[config.mk]
export PLATFORM = ihp-sg13g2
export DESIGN_NAME = adc_scan_sequencer
export DESIGN_NICKNAME = d
export VERILOG_FILES = /design/src/rtl/adc_scan_sequencer.sv
export SDC_FILE = /design/constraint.sdc
export NUM_CORES = 1
export LEC_CHECK = 0
export BUFFER_PORTS_ARGS = -buffer_cell sg13g2_buf_2
export CAP_MARGIN = 20
export CORE_MARGIN = 22
export CORE_UTILIZATION = 31
export CTS_BUF_LIST = sg13g2_buf_16
export CTS_CLUSTER_DIAMETER = 80
export DETAILED_ROUTE_END_ITERATION = 8
export PLACE_DENSITY = 0.58
export SETUP_SLACK_MARGIN = 0.5
export SLEW_MARGIN = 10
export SYNTH_ARGS = -nofsm -noshare
export SYNTH_HDL_FRONTEND = slang
export SYNTH_SLANG_ARGS = --single-unit
export TNS_END_PERCENT = 20
[constraint.sdc]
create_clock -name i_clk -period 2.3 [get_ports i_clk]
set_clock_uncertainty 0.15 [all_clocks]
set_input_delay 0.46 -clock i_clk [delete_from_list [all_inputs] [get_ports i_clk]]
set_output_delay 0.46 -clock i_clk [all_outputs]
set_load 0.03 [all_outputs]
[src/rtl/adc_scan_sequencer.sv]
// Paced round-robin scan scheduler for an 8-channel serial ADC receiver.
// Tags each returned result with the channel of the preceding config word.
module adc_scan_sequencer #(
    parameter int SAMPLE_PERIOD  = 5000,
    parameter int TIMEOUT_CYCLES = 4000
) (
    input  logic        i_clk,
    input  logic        i_rst,
    input  logic        i_enable,
    input  logic [7:0]  i_chan_mask,
    input  logic        i_unipolar,
    output logic [5:0]  o_tx_bits,
    output logic        o_convert_en,
    input  logic        i_rx_dv,
    input  logic [11:0] i_rx_data,
    output logic        o_sample_dv,
    output logic [11:0] o_sample_data,
    output logic [2:0]  o_sample_chan,
    output logic        o_scan_done,
    output logic        o_overrun,
    output logic        o_timeout
);
    localparam int TW = $clog2(SAMPLE_PERIOD) + 1;
    localparam int OW = $clog2(TIMEOUT_CYCLES + 1) + 1;
    localparam logic [TW-1:0] TICK_LAST = TW'(SAMPLE_PERIOD - 1);
    localparam logic [OW-1:0] TO_LIMIT  = OW'(TIMEOUT_CYCLES);

    typedef enum logic [1:0] {IDLE, WAIT_TICK, START, WAIT_DV} state_t;

    state_t        state;
    logic [TW-1:0] tick_ctr;
    logic [OW-1:0] to_ctr;
    logic [2:0]    cur_chan;
    logic [2:0]    prev_chan;
    logic [2:0]    pick;
    logic [2:0]    top_chan;
    logic          prev_valid;
    logic          tick;

    function automatic logic [5:0] cfg_word(input logic [2:0] c, input logic uni);
        return {1'b1, c[0], c[2], c[1], uni, 1'b0};
    endfunction

    assign tick = i_enable && (state != IDLE) && (tick_ctr == TICK_LAST);

    always_ff @(posedge i_clk or posedge i_rst) begin
        if (i_rst)
            tick_ctr <= '0;
        else if (state == IDLE)
            tick_ctr <= '0;
        else if (i_enable)
            tick_ctr <= tick ? '0 : tick_ctr + 1'b1;
    end

    // Lowest offset wins, so scanning resumes just after the last channel picked.
    always_comb begin
        pick = cur_chan;
        for (int k = 8; k >= 1; k--) begin
            if (i_chan_mask[cur_chan + 3'(k)])
                pick = cur_chan + 3'(k);
        end
    end

    always_comb begin
        top_chan = 3'd0;
        for (int i = 0; i < 8; i++) begin
            if (i_chan_mask[i])
                top_chan = 3'(i);
        end
    end

    assign o_scan_done = o_sample_dv && (|i_chan_mask) && (o_sample_chan == top_chan);

    always_ff @(posedge i_clk or posedge i_rst) begin
        if (i_rst) begin
            state         <= IDLE;
            cur_chan      <= 3'd7;
            prev_chan     <= 3'd0;
            prev_valid    <= 1'b0;
            to_ctr        <= '0;
            o_tx_bits     <= '0;
            o_convert_en  <= 1'b0;
            o_sample_dv   <= 1'b0;
            o_sample_data <= '0;
            o_sample_chan <= '0;
            o_overrun     <= 1'b0;
            o_timeout     <= 1'b0;
        end else begin
            o_convert_en <= 1'b0;
            o_sample_dv  <= 1'b0;
            o_overrun    <= 1'b0;
            o_timeout    <= 1'b0;
            case (state)
                IDLE: begin
                    if (i_enable)
                        state <= WAIT_TICK;
                end
                WAIT_TICK: begin
                    if (!i_enable) begin
                        state      <= IDLE;
                        prev_valid <= 1'b0;
                    end else if (tick && (|i_chan_mask)) begin
                        prev_chan    <= cur_chan;
                        cur_chan     <= pick;
                        o_tx_bits    <= cfg_word(pick, i_unipolar);
                        o_convert_en <= 1'b1;
                        state        <= START;
                    end
                end
                START: begin
                    o_overrun <= tick;
                    to_ctr    <= '0;
                    state     <= WAIT_DV;
                end
                WAIT_DV: begin
                    o_overrun <= tick;
                    if (i_rx_dv || (to_ctr == TO_LIMIT)) begin
                        // dv takes priority over a timeout landing on the same cycle
                        if (i_rx_dv) begin
                            o_sample_dv <= prev_valid;
                            if (prev_valid) begin
                                o_sample_data <= i_rx_data;
                                o_sample_chan <= prev_chan;
                            end
                        end else begin
                            o_timeout <= 1'b1;
                        end
                        prev_valid <= i_rx_dv && i_enable;
                        state      <= i_enable ? WAIT_TICK : IDLE;
                    end else begin
                        to_ctr <= to_ctr + 1'b1;
                    end
                end
                default: state <= IDLE;
            endcase
        end
    end
endmodule

==> load_flow_metrics.sql, run 1 <==
INSERT INTO impl_metrics (metric_group, metric, value, unit) VALUES
('route', 'drt_first_iter_violations', '165', ''),
('synthesis', 'ys.warnings.count', '1', ''),
('cells_and_area', 'num_antenna_cells', '0', ''),
('route', 'mean_routed_wirelength_per_cell', '25.0', 'um'),
('synthesis', 'synth.cell_area', '6260', 'um^2'),
('global_routing', 'grt_max_degree', '17', ''),
('worst_setup_path', 'startpoint_type', 'input port', ''),
('route', 'detail_route.wirelength.metal2', '5720', 'um'),
('min_path', 'destination_of_the_worst_hold_path', 'o_tx_bits[4]', ''),
('worst_setup_path', 'critPathCaptureType', 'output pin', ''),
('place', 'post-dp-hpwl', '8670', 'um'),
('worst_setup_path', 'reg2reg_to', 'o_tx_bits[4]', ''),
('worst_setup_path', 'cp_cell_sequence', 'buf_4 > a21oi_2 > o21ai_1 > a21oi_2 > xor2_1 > and4_1 > buf_8', ''),
('floorplanning', 'std_cell_rows', '37', ''),
('route', 'wl_metal3', '5320', 'um'),
('route', 'metal4_wirelength', '109', 'um'),
('sta', 'finalCritPeriodShare', '0.775', ''),
('clocking', 'cts-hold-fix-buffers', '0', ''),
('global_routing', 'first_global_vias', '2862', ''),
('min_path', 'hold_class', 'reg2reg', ''),
('place', 'portBuffers', '49', ''),
('route', 'drc_viols', '0', ''),
('worst_setup_path', 'critical_path.most_common_cell', 'a21oi_2', ''),
('clocking', 'clock_sinks', '60', ''),
('floorplanning', 'dieArea', '34600', 'um^2'),
('run_status', 'status', 'finished with violations', ''),
('floorplanning', 'die_y', '186', 'um'),
('worst_setup_path', 'worst-endpoint-arrival', '1170', 'ps'),
('global_routing', 'grt_pass1_wl', '17800', 'um'),
('route', 'route.detailed.vias_per_inst', '6.23', ''),
('cells_and_area', 'finish.net_count', '468', ''),
('worst_setup_path', 'crit_fanout', '7', ''),
('worst_setup_path', 'worstPathRequired', '1690', 'ps'),
('synthesis', 'synth_seq_cells', '60', ''),
('cells_and_area', 'mostFrequentLayoutCells', '59 x dfrbpq_1, 50 x buf_2, 34 x nor2_1', ''),
('clocking', 'root_buffer', 'buf_16', ''),
('worst_setup_path', 'critPathKind', 'in2out', ''),
('worst_setup_path', 'timing.rr.start', 'cur_chan[0]', ''),
('pwr', 'power_density', '390', 'nW/um^2'),
('sta', 'final-setup-viol-count', '0', ''),
('floorplanning', 'io_pins', '51', ''),
('sta', 'max_freq', '561', 'MHz'),
('route', 'antenna_left', '0', ''),
('run_status', 'failed_checks', 'fanout limit', ''),
('sta', 'final-max-slew-violation-count', '0', ''),
('sta', 'setup_repair_after_global_routing_missed_its_margin', 'yes', ''),
('floorplanning', 'nWellTaps', '0', ''),
('worst_setup_path', 'cp_slowest_cell', 'and4_1', ''),
('clocking', 'max-clock-path-buffers', '2', ''),
('floorplanning', 'fp.dieW', '186', 'um'),
('run', 'maxCapViolations', '0', ''),
('clocking', 'tritoncts', 'done', ''),
('clocking', 'clkSlewWorstSetupHoldPaths', '20', 'ps'),
('place', 'finalWeightedCongestion', '0.533', ''),
('sta', 'max_fanout_violation_count', '1', ''),
('route', 'routed-via-count', '2773', ''),
('route', 'drt_first_pass_iters', '4', ''),
('sta', 'totalNegativeSetupSlack', '0', 'ps'),
('min_path', 'min_path_cells', '2', ''),
('sta', 'tightestPinTransition', '451', 'ps'),
('synthesis', 'ys_types', '35', ''),
('pwr', 'static-leakage-power', '0.813', 'uW'),
('worst_setup_path', 'critPathMaxStageDelay', '180', 'ps'),
('global_routing', 'globalRouteOverflowTotal', '0', ''),
('clocking', 'cts_inserted_buffers', '17', ''),
('cells_and_area', 'end_of_flow_core_utilization', '0.383', ''),
('sta', 'timing.final.hold_violations', '0', ''),
('worst_setup_path', 'worstRegToRegCells', '7', ''),
('global_routing', 'grt_use_total', '0.0457', ''),
('min_path', 'hold_path.startpoint', 'o_tx_bits[4]', ''),
('synthesis', 'netlist_instances', '360', '');
-- report_power, final --
part           internal, uW  switching (uW)
registers              1410            3.64
logic                  40.6            56.6
clock network          1070             370
total                  2520             431
-- layout make-up --
type,instances,area (um^2)
fillers,1231,12200
clock inverters,4,21.8
repair buffers,81,726
inverters,27,152
multi-input cells,255,2960
flip-flops and latches,60,2940
tie cells,1,7.26
clock buffers,17,771
-- synthesized netlist by cell type, drive strengths merged --
cell	count	share of area
nand3b	2	0.0041
nor3	15	0.022
xnor2	11	0.025
inv	27	0.024
nand2b	7	0.010
nor4	8	0.016
nand2	23	0.027
or2	3	0.0043
a21o	17	0.034
xor2	10	0.023
nand3	14	0.020
and2	5	0.0072
a22oi	10	0.017
and3	1	0.0020
and4	2	0.0046
a221oi	3	0.0070
a21oi	12	0.018
mux4	5	0.030
o21ai	24	0.035
nand4	8	0.014
tielo	1	0.0012
buf	17	0.038
nor2b	7	0.010
dfrbpq	60	0.47
nor2	36	0.043
mux2	32	0.093
-- stage by stage --
stage / instances / power (uW) / hold slack, ps / setup slack [ps] / instance area [um^2]
global route: 445 / 3030 / 138 / 474 / 7580
CTS: 443 / 2970 / 132 / 492 / 7530
global placement: 422 / 1520 / 123 / 359 / 6690
floorplan: 360 / 1480 / 111 / 547 / 6270
detailed placement: 422 / 1520 / 125 / 328 / 6690
finish: 445 / 2950 / 129 / 518 / 7580
-- worst max-delay path by stage --
| stage | start | cells after the start | end | slack (ps) |
|---|---|---|---|---|
| 6_report | i_chan_mask[1] | 7 | o_scan_done | 520 |
| 3_3_place_gp | i_enable | 9 | o_tx_bits[2] | 360 |
| 4_1_cts | i_chan_mask[3] | 7 | o_scan_done | 490 |
| 3_5_place_dp | i_enable | 9 | o_tx_bits[2] | 330 |
| 5_1_grt | i_chan_mask[1] | 7 | o_scan_done | 470 |
| 2_1_floorplan | i_chan_mask[4] | 4 | o_scan_done | 550 |
-- layer usage --
metal	vias up	share of wire	global-route usage
Metal2	1256	0.51	0.107
Metal4	0	0.0098	0
Metal5	-	0	0
Metal1	1482	-	-
Metal3	35	0.48	0.0787
-- sequential cells by signal (all words and copies together), names as in the netlist, 2 cells and up --
register	cells
o_tx_bits	5
state	2
o_sample_chan	3
o_sample_data	12
to_ctr	13
prev_chan	3
tick_ctr	14
cur_chan	3
-- kinds of logic (layout without fill, tap and decap cells) --
family,Yosys count,count (layout),synth area share
AND/OR/NAND/NOR,131,131,0.184
AO/OA/AOI/OAI,66,66,0.112
flip-flops,60,60,0.469
buffers and inverters,44,129,0.0617
multiplexers,37,37,0.123
XOR/XNOR,21,21,0.0487
other,1,1,0.00116
-- worst max-delay path: cells and delay by family --
kind | cells | cell delay [ps]
AO/OA/AOI/OAI | 3 | 270
XOR/XNOR | 1 | 80
buffers and inverters | 2 | 180
AND/OR/NAND/NOR | 1 | 180
-- repair_timing --
item,CTS,global route
setup buffers,0,2
pin swaps,3,7
gates resized for setup,9,8
endpoints found under the setup margin,2,5
cloned,0,0
(Power assumes the default switching activity.)
==> inputs of run 2 (changes only) <==
--- a/config.mk
+++ b/config.mk
@@ -5,6 +5,7 @@
 export SDC_FILE = /design/constraint.sdc
 export NUM_CORES = 1
 export LEC_CHECK = 0
+export ABC_AREA = 1
 export BUFFER_PORTS_ARGS = -buffer_cell sg13g2_buf_2
 export CAP_MARGIN = 20
 export CORE_MARGIN = 22
==> constraint.sdc (replaced) <==
create_clock -name i_clk -period 1.69 [get_ports i_clk]
set_clock_uncertainty 0.15 [all_clocks]
set_input_delay 0.338 -clock i_clk [delete_from_list [all_inputs] [get_ports i_clk]]
set_output_delay 0.338 -clock i_clk [all_outputs]
set_load 0.03 [all_outputs]
==> run 2 against run 1 <==
Die area is 0.55% lower. Critical endpoint unchanged. The run still ends with fanout limit unresolved. Final cell count increased by 29%. Combinational power rose to 2.8 times the previous value. First-iteration DRC count grew 13%. Worst setup slack lost 470 ps. Synthesized cell count increased by 14%.
==> load_flow_metrics.sql, run 2 <==
INSERT INTO impl_metrics (metric_group, metric, value, unit) VALUES
('sta', 'slew-limit-headroom', '0.911', ''),
('sta', 'final-max-slew-violation-count', '0', ''),
('synthesis', 'synth_largest_area_cell', 'dfrbpq_1', ''),
('route', 'mean_routed_wirelength_per_cell', '23.2', 'um'),
('sta', 'totalNegativeSetupSlack', '0', 'ps'),
('synthesis', 'netlist_instances', '411', ''),
('clocking', 'root_buffer', 'buf_16', ''),
('clocking', 'clock_sinks', '60', ''),
('synthesis', 'synth_seq_area_share', '0.473', ''),
('sta', 'finalCritPeriodShare', '0.973', ''),
('floorplanning', 'die_y', '186', 'um'),
('pwr', 'internal_power', '3500', 'uW'),
('global_routing', 'grt_use_total', '0.0536', ''),
('pwr', 'power_density', '491', 'nW/um^2'),
('synthesis', 'ys_types', '33', ''),
('sta', 'timing.final.hold_violations', '0', ''),
('place', 'portBuffers', '49', ''),
('worst_setup_path', 'cp_slowest_cell', 'nand3_1', ''),
('worst_setup_path', 'cp_cell_sequence', 'buf_16 > nor2_2 > nand3_1 > xor2_1 > nor4_2 > o21ai_1 > a21oi_2 > buf_8', ''),
('floorplanning', 'io_pins', '51', ''),
('floorplanning', 'fp.dieW', '186', 'um'),
('worst_setup_path', 'worst-endpoint-arrival', '1160', 'ps'),
('worst_setup_path', 'crit_fanout', '2', ''),
('cells_and_area', 'largest_reg_flops', '14', ''),
('route', 'drt_first_pass_iters', '4', ''),
('synthesis', 'synth_top_cells_by_count', '75 x nand2_1, 60 x dfrbpq_1, 46 x inv_1', ''),
('synthesis', 'synth_nets', '436', ''),
('pwr', 'comb_power_frac', '0.064', ''),
('cells_and_area', 'most_common_cell_after_layout_fill_and_taps_aside', 'buf_2', ''),
('pwr', 'pwr-share-seq', '0.467', ''),
('run', 'maxCapViolations', '0', ''),
('clocking', 'cts_inserted_buffers', '17', ''),
('synthesis', 'ys.warnings.count', '1', ''),
('synthesis', 'synth.cell_area', '6220', 'um^2'),
('pwr', 'swShare', '0.170', ''),
('cells_and_area', 'registers.top_by_ff_count', 'tick_ctr', ''),
('cells_and_area', 'mostFrequentLayoutCells', '77 x buf_2, 67 x buf_1, 56 x nand2_1', ''),
('route', 'drt_first_iter_violations', '187', ''),
('clocking', 'htree_num_levels', '4', ''),
('clocking', 'max-clock-path-buffers', '2', ''),
('clocking', 'insertion_delay', '210', 'ps'),
('clocking', 'tritoncts', 'done', ''),
('worst_setup_path', 'startpoint_type', 'input port', ''),
('route', 'drc_viols', '0', ''),
('worst_setup_path', 'critPathKind', 'in2out', ''),
('place', 'placedCellCount', '492', ''),
('global_routing', 'globalRouteOverflowTotal', '0', ''),
('synthesis', 'postSynthAreaPerCell', '15.1', 'um^2'),
('synthesis', 'synth_seq_cells', '60', ''),
('synthesis', 'most_instantiated_library_cell_after_synthesis', 'nand2_1', ''),
('pwr', 'switching_power', '718', 'uW'),
('clocking', 'cts-hold-fix-buffers', '0', ''),
('cells_and_area', 'instances_no_fill', '576', ''),
('cells_and_area', 'num-fill-cells', '1201', ''),
('floorplanning', 'nWellTaps', '0', ''),
('sta', 'max_fanout_violation_count', '1', ''),
('pwr', 'ir_worst_vdd', '0.00593', 'V'),
('global_routing', 'grt_max_degree', '17', ''),
('global_routing', 'grt_antenna_before_repair', '0', ''),
('global_routing', 'grt_pass1_wl', '20800', 'um'),
('cells_and_area', 'num_antenna_cells', '0', ''),
('synthesis', 'synth_flop_cell', 'dfrbpq_1', ''),
('run_status', 'status', 'finished with violations', ''),
('floorplanning', 'dieArea', '34500', 'um^2'),
('pwr', 'power.total', '4220', 'uW'),
('cells_and_area', 'area_growth_syn_to_layout', '38.1', '%'),
('place', 'placement.setup.worst_slack', '15.4', 'ps'),
('worst_setup_path', 'worstPathRequired', '1200', 'ps'),
('cells_and_area', 'reg.largest.list', 'tick_ctr: 14 flops, to_ctr: 13 flops, o_sample_data: 12 flops', ''),
('worst_setup_path', 'critPathMaxStageDelay', '150', 'ps'),
('synthesis', 'proportion_of_netlist_area_held_by_the_largest_area_contributor', '0.473', ''),
('place', 'finalWeightedCongestion', '0.516', ''),
('route', 'routed-via-count', '3285', ''),
('floorplanning', 'floorplan.initialDensity', '0.315', ''),
('route', 'antenna_left', '0', ''),
('sta', 'fin_crit', '1640', 'ps'),
('cells_and_area', 'stdcell_area', '8590', 'um^2'),
('pwr', 'clock_power_share', '0.469', ''),
('sta', 'final-setup-viol-count', '0', ''),
('pwr', 'static-leakage-power', '0.758', 'uW'),
('sta', 'tightestPinTransition', '223', 'ps'),
('route', 'route.detailed.vias_per_inst', '5.70', ''),
('worst_setup_path', 'critPathCaptureType', 'output pin', ''),
('global_routing', 'first_global_vias', '3385', ''),
('run_status', 'failed_checks', 'fanout limit', ''),
('cells_and_area', 'fraction_of_final_layout_cells_with_drive_strength_greater_than_1', '0.384', ''),
('sta', 'setup_repair_after_global_routing_missed_its_margin', 'yes', ''),
('place', 'placed_cell_area', '6830', 'um^2'),
('floorplanning', 'std_cell_rows', '37', ''),
('min_path', 'hold_class', 'reg2reg', ''),
('floorplanning', 'coreArea', '19700', 'um^2'),
('sta', 'max_freq', '608', 'MHz'),
('route', 'postRouteWirelength', '13400', 'um'),
('cells_and_area', 'finish.net_count', '599', ''),
('synthesis', 'top_cells_by_area_in_the_synthesized_netlist', 'dfrbpq_1 47%, nand2_1 8.8%, mux2_1 4.7%', ''),
('place', 'post-dp-hpwl', '9250', 'um'),
('clocking', 'clkSlewWorstSetupHoldPaths', '20', 'ps'),
('sta', 'final_critical_path_setup_slack', '45.6', 'ps');
-- run 2: cell count changes in the layout (fill, tap and decap cells not counted), moves of 12 or more --
cell     previous run  this run
a21o_1             17         2
buf_2              50        77
buf_1              27        67
nand2_2             1        36
inv_1              28        40
nand2_1            22        56
nor2_1             34        22
nor2_2              2        29
mux2_1             32        16
-- run 2: final cells by class --
type	instances	area [um^2]	area share
clock inverters	4	21.8	0.00254
tie cells	1	7.26	0.000845
clock buffers	17	771	0.0898
repair buffers	155	1460	0.170
flip-flops and latches	60	2960	0.345
inverters	50	319	0.0372
multi-input cells	289	3050	0.355
-- run 2: routing by layer --
metal	global-route usage	wire [um]
Metal4	0.000663	495
Metal3	0.0857	5750
Metal5	0	0
Metal2	0.134	7110
-- run 2: final timing paths --
kind                                start          endpoint  slack (ps)  cells after the start
max                        i_chan_mask[5]       o_scan_done          50                      8
min                          o_tx_bits[5]      o_tx_bits[5]         130                      1
max reg2reg                   tick_ctr[1]       tick_ctr[3]          80                     16
min reg2reg                  o_tx_bits[5]      o_tx_bits[5]         130                      1
max in group asynchronous           i_rst       cur_chan[0]         760                      4
min in group asynchronous           i_rst  o_sample_data[4]         210                      2
-- run 2: logic make-up after synthesis --
| group | synth area share |
|---|---|
| buffers and inverters | 0.0773 |
| AOI/OAI and AO/OA | 0.0852 |
| xor gates and xnor gates | 0.0257 |
| and+or+nand+nor | 0.291 |
| other | 0.00117 |
| DFF | 0.473 |
| muxes | 0.0467 |
-- run 2: critical path: cells and delay by family --
| kind | cells | cell delay, ps |
|---|---|---|
| and+or+nand+nor | 3 | 360 |
| AOI/OAI and AO/OA | 2 | 180 |
| buffers and inverters | 2 | 160 |
| xor gates and xnor gates | 1 | 140 |
-- run 2: metrics by stage --
stage / hold WS [ps] / util
finish: 128 / 0.435
global route: 120 / 0.435
CTS: 131 / 0.415
detailed placement: 123 / 0.346
global placement: 125 / 0.346
floorplan: 114 / -
-- run 2: power groups by stage --
stage | Sequential (uW) | Combinational [uW] | Clock (uW)
after CTS | 1970 | 244 | 2010
after global placement | 1980 | 214 | 0
final | 1970 | 269 | 1980
after floorplan | 1980 | 137 | 0
after detailed placement | 1980 | 220 | 0
after global routing | 1970 | 297 | 2070
-- run 2: what timing repair did --
| action | CTS | global route |
|---|---|---|
| setup buffers | 53 | 10 |
| endpoints found under the setup margin | 54 | 57 |
| pin swaps | 23 | 57 |
| resized for setup | 37 | 82 |
| endpoints found under the hold margin | 0 | 0 |
==> inputs of run 3 (changes only) <==
--- a/config.mk
+++ b/config.mk
@@ -10,10 +10,10 @@
 export CAP_MARGIN = 20
 export CORE_MARGIN = 22
 export CORE_UTILIZATION = 31
-export CTS_BUF_LIST = sg13g2_buf_16
+export CTS_BUF_LIST = sg13g2_buf_2 sg13g2_buf_4 sg13g2_buf_8
 export CTS_CLUSTER_DIAMETER = 80
 export DETAILED_ROUTE_END_ITERATION = 8
-export PLACE_DENSITY = 0.58
+export PLACE_DENSITY = 0.56
 export SETUP_SLACK_MARGIN = 0.5
 export SLEW_MARGIN = 10
 export SYNTH_ARGS = -nofsm -noshare
==> constraint.sdc (replaced) <==
create_clock -name i_clk -period 1.6 [get_ports i_clk]
set_clock_uncertainty 0.15 [all_clocks]
set_input_delay 0.32 -clock i_clk [delete_from_list [all_inputs] [get_ports i_clk]]
set_output_delay 0.32 -clock i_clk [all_outputs]
set_load 0.03 [all_outputs]
==> run 3 against run 2 <==
Routed wire length is 2.1% higher. Critical path depth unchanged. Sequential power rose by 6%. Clock-buffer cell count increased by 11. The flow finishes with violations (fanout limit, setup timing). Clock power shrank 31%. First-iteration DRC count fell by 19%.
==> load_flow_metrics.sql, run 3 (same netlist as run 2, synthesis figures left out) <==
INSERT INTO impl_metrics (metric_group, metric, value, unit) VALUES
('route', 'drc_viols', '0', ''),
('worst_setup_path', 'critPathMaxStageDelay', '160', 'ps'),
('route', 'wl_metal3', '5580', 'um'),
('place', 'placedCellCount', '508', ''),
('route', 'drt_first_iter_violations', '152', ''),
('global_routing', 'first_global_vias', '3445', ''),
('place', 'placement.setup.worst_slack', '-65.2', 'ps'),
('cells_and_area', 'area_growth_syn_to_layout', '40.7', '%'),
('sta', 'finalCritPeriodShare', '1.00', ''),
('worst_setup_path', 'worst-path-buf-inv', '2', ''),
('floorplanning', 'nWellTaps', '0', ''),
('global_routing', 'globalRouteOverflowTotal', '0', ''),
('floorplanning', 'floorplan.initialDensity', '0.315', ''),
('pwr', 'power.total', '3730', 'uW'),
('global_routing', 'grt_use_total', '0.0530', ''),
('cells_and_area', 'largest_reg_flops', '14', ''),
('global_routing', 'grt_antenna_before_repair', '0', ''),
('clocking', 'root_buffer', 'buf_8', ''),
('floorplanning', 'coreArea', '19700', 'um^2'),
('worst_setup_path', 'cp_top_family', 'simple AND/OR/NAND/NOR gates', ''),
('pwr', 'static-leakage-power', '0.742', 'uW'),
('pwr', 'internal_power', '3080', 'uW'),
('place', 'post-dp-hpwl', '9230', 'um'),
('worst_setup_path', 'cp_slowest_cell', 'nor4_2', ''),
('floorplanning', 'std_cell_rows', '37', ''),
('worst_setup_path', 'worstRegToRegCells', '13', ''),
('worst_setup_path', 'worstPathRequired', '1130', 'ps'),
('sta', 'tightestPinTransition', '229', 'ps'),
('worst_setup_path', 'crit_fanout', '2', ''),
('worst_setup_path', 'worst-endpoint-arrival', '1130', 'ps'),
('pwr', 'power_density', '427', 'nW/um^2'),
('sta', 'timing.final.hold_violations', '0', ''),
('cells_and_area', 'fraction_of_final_layout_cells_with_drive_strength_greater_than_1', '0.395', ''),
('cells_and_area', 'reg.largest.list', 'tick_ctr: 14 flops, to_ctr: 13 flops, o_sample_data: 12 flops', ''),
('route', 'detail_route.wirelength.metal2', '7560', 'um'),
('cells_and_area', 'registers.top_by_ff_count', 'tick_ctr', ''),
('cells_and_area', 'most_common_cell_after_layout_fill_and_taps_aside', 'buf_1', ''),
('cells_and_area', 'stdcell_area', '8750', 'um^2'),
('worst_setup_path', 'worst-r2r-setup-slack', '10', 'ps'),
('clocking', 'clock_sinks', '60', ''),
('worst_setup_path', 'startpoint_type', 'input port', ''),
('global_routing', 'grt_max_degree', '17', ''),
('sta', 'fin_crit', '1600', 'ps'),
('pwr', 'pwr-share-seq', '0.558', ''),
('sta', 'max_freq', '625', 'MHz'),
('place', 'finalWeightedCongestion', '0.536', ''),
('cells_and_area', 'mostFrequentLayoutCells', '96 x buf_1, 90 x buf_2, 50 x nand2_1', ''),
('min_path', 'destination_of_the_worst_hold_path', 'o_timeout', ''),
('clocking', 'insertion_delay', '220', 'ps'),
('route', 'mean_routed_wirelength_per_cell', '21.8', 'um'),
('min_path', 'hold_class', 'in2reg', ''),
('sta', 'max_fanout_violation_count', '1', ''),
('worst_setup_path', 'reg2reg_to', 'cur_chan[2]', ''),
('sta', 'final-max-slew-violation-count', '0', ''),
('cells_and_area', 'num_antenna_cells', '0', ''),
('floorplanning', 'io_pins', '51', ''),
('floorplanning', 'dieArea', '34500', 'um^2'),
('sta', 'setup_repair_after_global_routing_missed_its_margin', 'yes', ''),
('sta', 'hold_slack', '101', 'ps'),
('run_status', 'failed_checks', 'fanout limit, setup timing', ''),
('route', 'metal4_wirelength', '495', 'um'),
('route', 'route.detailed.vias_per_inst', '5.45', ''),
('worst_setup_path', 'timing.rr.start', 'cur_chan[0]', ''),
('place', 'portBuffers', '49', ''),
('global_routing', 'grt_pass1_wl', '20800', 'um'),
('sta', 'final-setup-viol-count', '1', ''),
('pwr', 'swShare', '0.175', ''),
('sta', 'slew-limit-headroom', '0.909', ''),
('run_status', 'status', 'finished with violations', ''),
('min_path', 'hold_path.startpoint', 'i_rx_dv', ''),
('run', 'maxCapViolations', '0', ''),
('cells_and_area', 'instances_no_fill', '626', ''),
('pwr', 'switching_power', '652', 'uW'),
('worst_setup_path', 'critPathCaptureType', 'output pin', ''),
('clocking', 'htree_num_levels', '4', ''),
('route', 'drt_first_pass_iters', '4', ''),
('clocking', 'tritoncts', 'done', ''),
('clocking', 'clkSlewWorstSetupHoldPaths', '30', 'ps'),
('pwr', 'ir_worst_vdd', '0.00834', 'V'),
('pwr', 'clock_power_share', '0.363', ''),
('clocking', 'cts_inserted_buffers', '17', ''),
('place', 'placed_cell_area', '6960', 'um^2'),
('sta', 'final_critical_path_setup_slack', '-0.726', 'ps'),
('worst_setup_path', 'cp_cell_sequence', 'buf_16 > nor2_2 > nand3_1 > xor2_1 > nor4_2 > o21ai_1 > a21oi_2 > buf_8', ''),
('clocking', 'max-clock-path-buffers', '2', ''),
('floorplanning', 'die_y', '186', 'um'),
('pwr', 'comb_power_frac', '0.078', ''),
('cells_and_area', 'finish.net_count', '638', ''),
('route', 'routed-via-count', '3412', ''),
('route', 'postRouteWirelength', '13600', 'um'),
('min_path', 'min_path_cells', '2', ''),
('route', 'antenna_left', '0', ''),
('floorplanning', 'fp.dieW', '186', 'um'),
('worst_setup_path', 'critPathKind', 'in2out', '');
[run 3: changes by cell type in the layout (fill, tap and decap cells not counted), sizes merged]
cell,delta
buf,+50
[run 3: final cells by class]
| class | count | area, um^2 |
|---|---|---|
| Fill cell | 1221 | 11000 |
| Multi-Input combinational cell | 289 | 3070 |
| Sequential cell | 60 | 2960 |
| Timing Repair Buffer | 194 | 1870 |
| Clock buffer | 28 | 501 |
| Inverter | 50 | 321 |
| Clock inverter | 4 | 21.8 |
| Tie cell | 1 | 7.26 |
[run 3: through the flow]
stage / util / setup TNS [ps]
detailed placement: 0.353 / -385
CTS: 0.421 / 0
global route: 0.443 / -482
finish: 0.443 / -0.726
global placement: 0.353 / -185
floorplan: - / 0
[run 3: power by group through the flow]
stage	combinational, uW	sequential [uW]	clock (uW)
3_3_place_gp	234	2100	0
6_report	293	2080	1360
5_1_grt	324	2090	1450
4_1_cts	262	2080	1380
2_1_floorplan	147	2090	0
3_5_place_dp	238	2100	0
[run 3: worst max path at each step]
| stage | slack [ps] | to | start | cells past startpoint |
|---|---|---|---|---|
| finish | -0.7 | o_scan_done | i_chan_mask[5] | 8 |
| global route | -90 | o_tx_bits[2] | cur_chan[0] | 16 |
| CTS | 20 | o_scan_done | i_chan_mask[5] | 8 |
| detailed placement | -70 | o_tx_bits[4] | cur_chan[1] | 14 |
| global placement | -60 | o_tx_bits[4] | cur_chan[1] | 14 |
| floorplan | 160 | o_scan_done | i_chan_mask[4] | 6 |
[run 3: metal layers]
metal / track usage / vias to the layer above / share of wire
Metal4: 0.000663 / 0 / 0.036
Metal2: 0.138 / 1512 / 0.55
Metal5: 0 / - / 0
Metal1: - / 1810 / -
Metal3: 0.0805 / 90 / 0.41
[run 3: repair_timing]
| action | in CTS | in global routing |
|---|---|---|
| pin swaps | 29 | 63 |
| setup buffers | 79 | 7 |
| hold buffers | 0 | 0 |
| setup endpoints to repair | 56 | 61 |
| resized for setup | 46 | 89 |
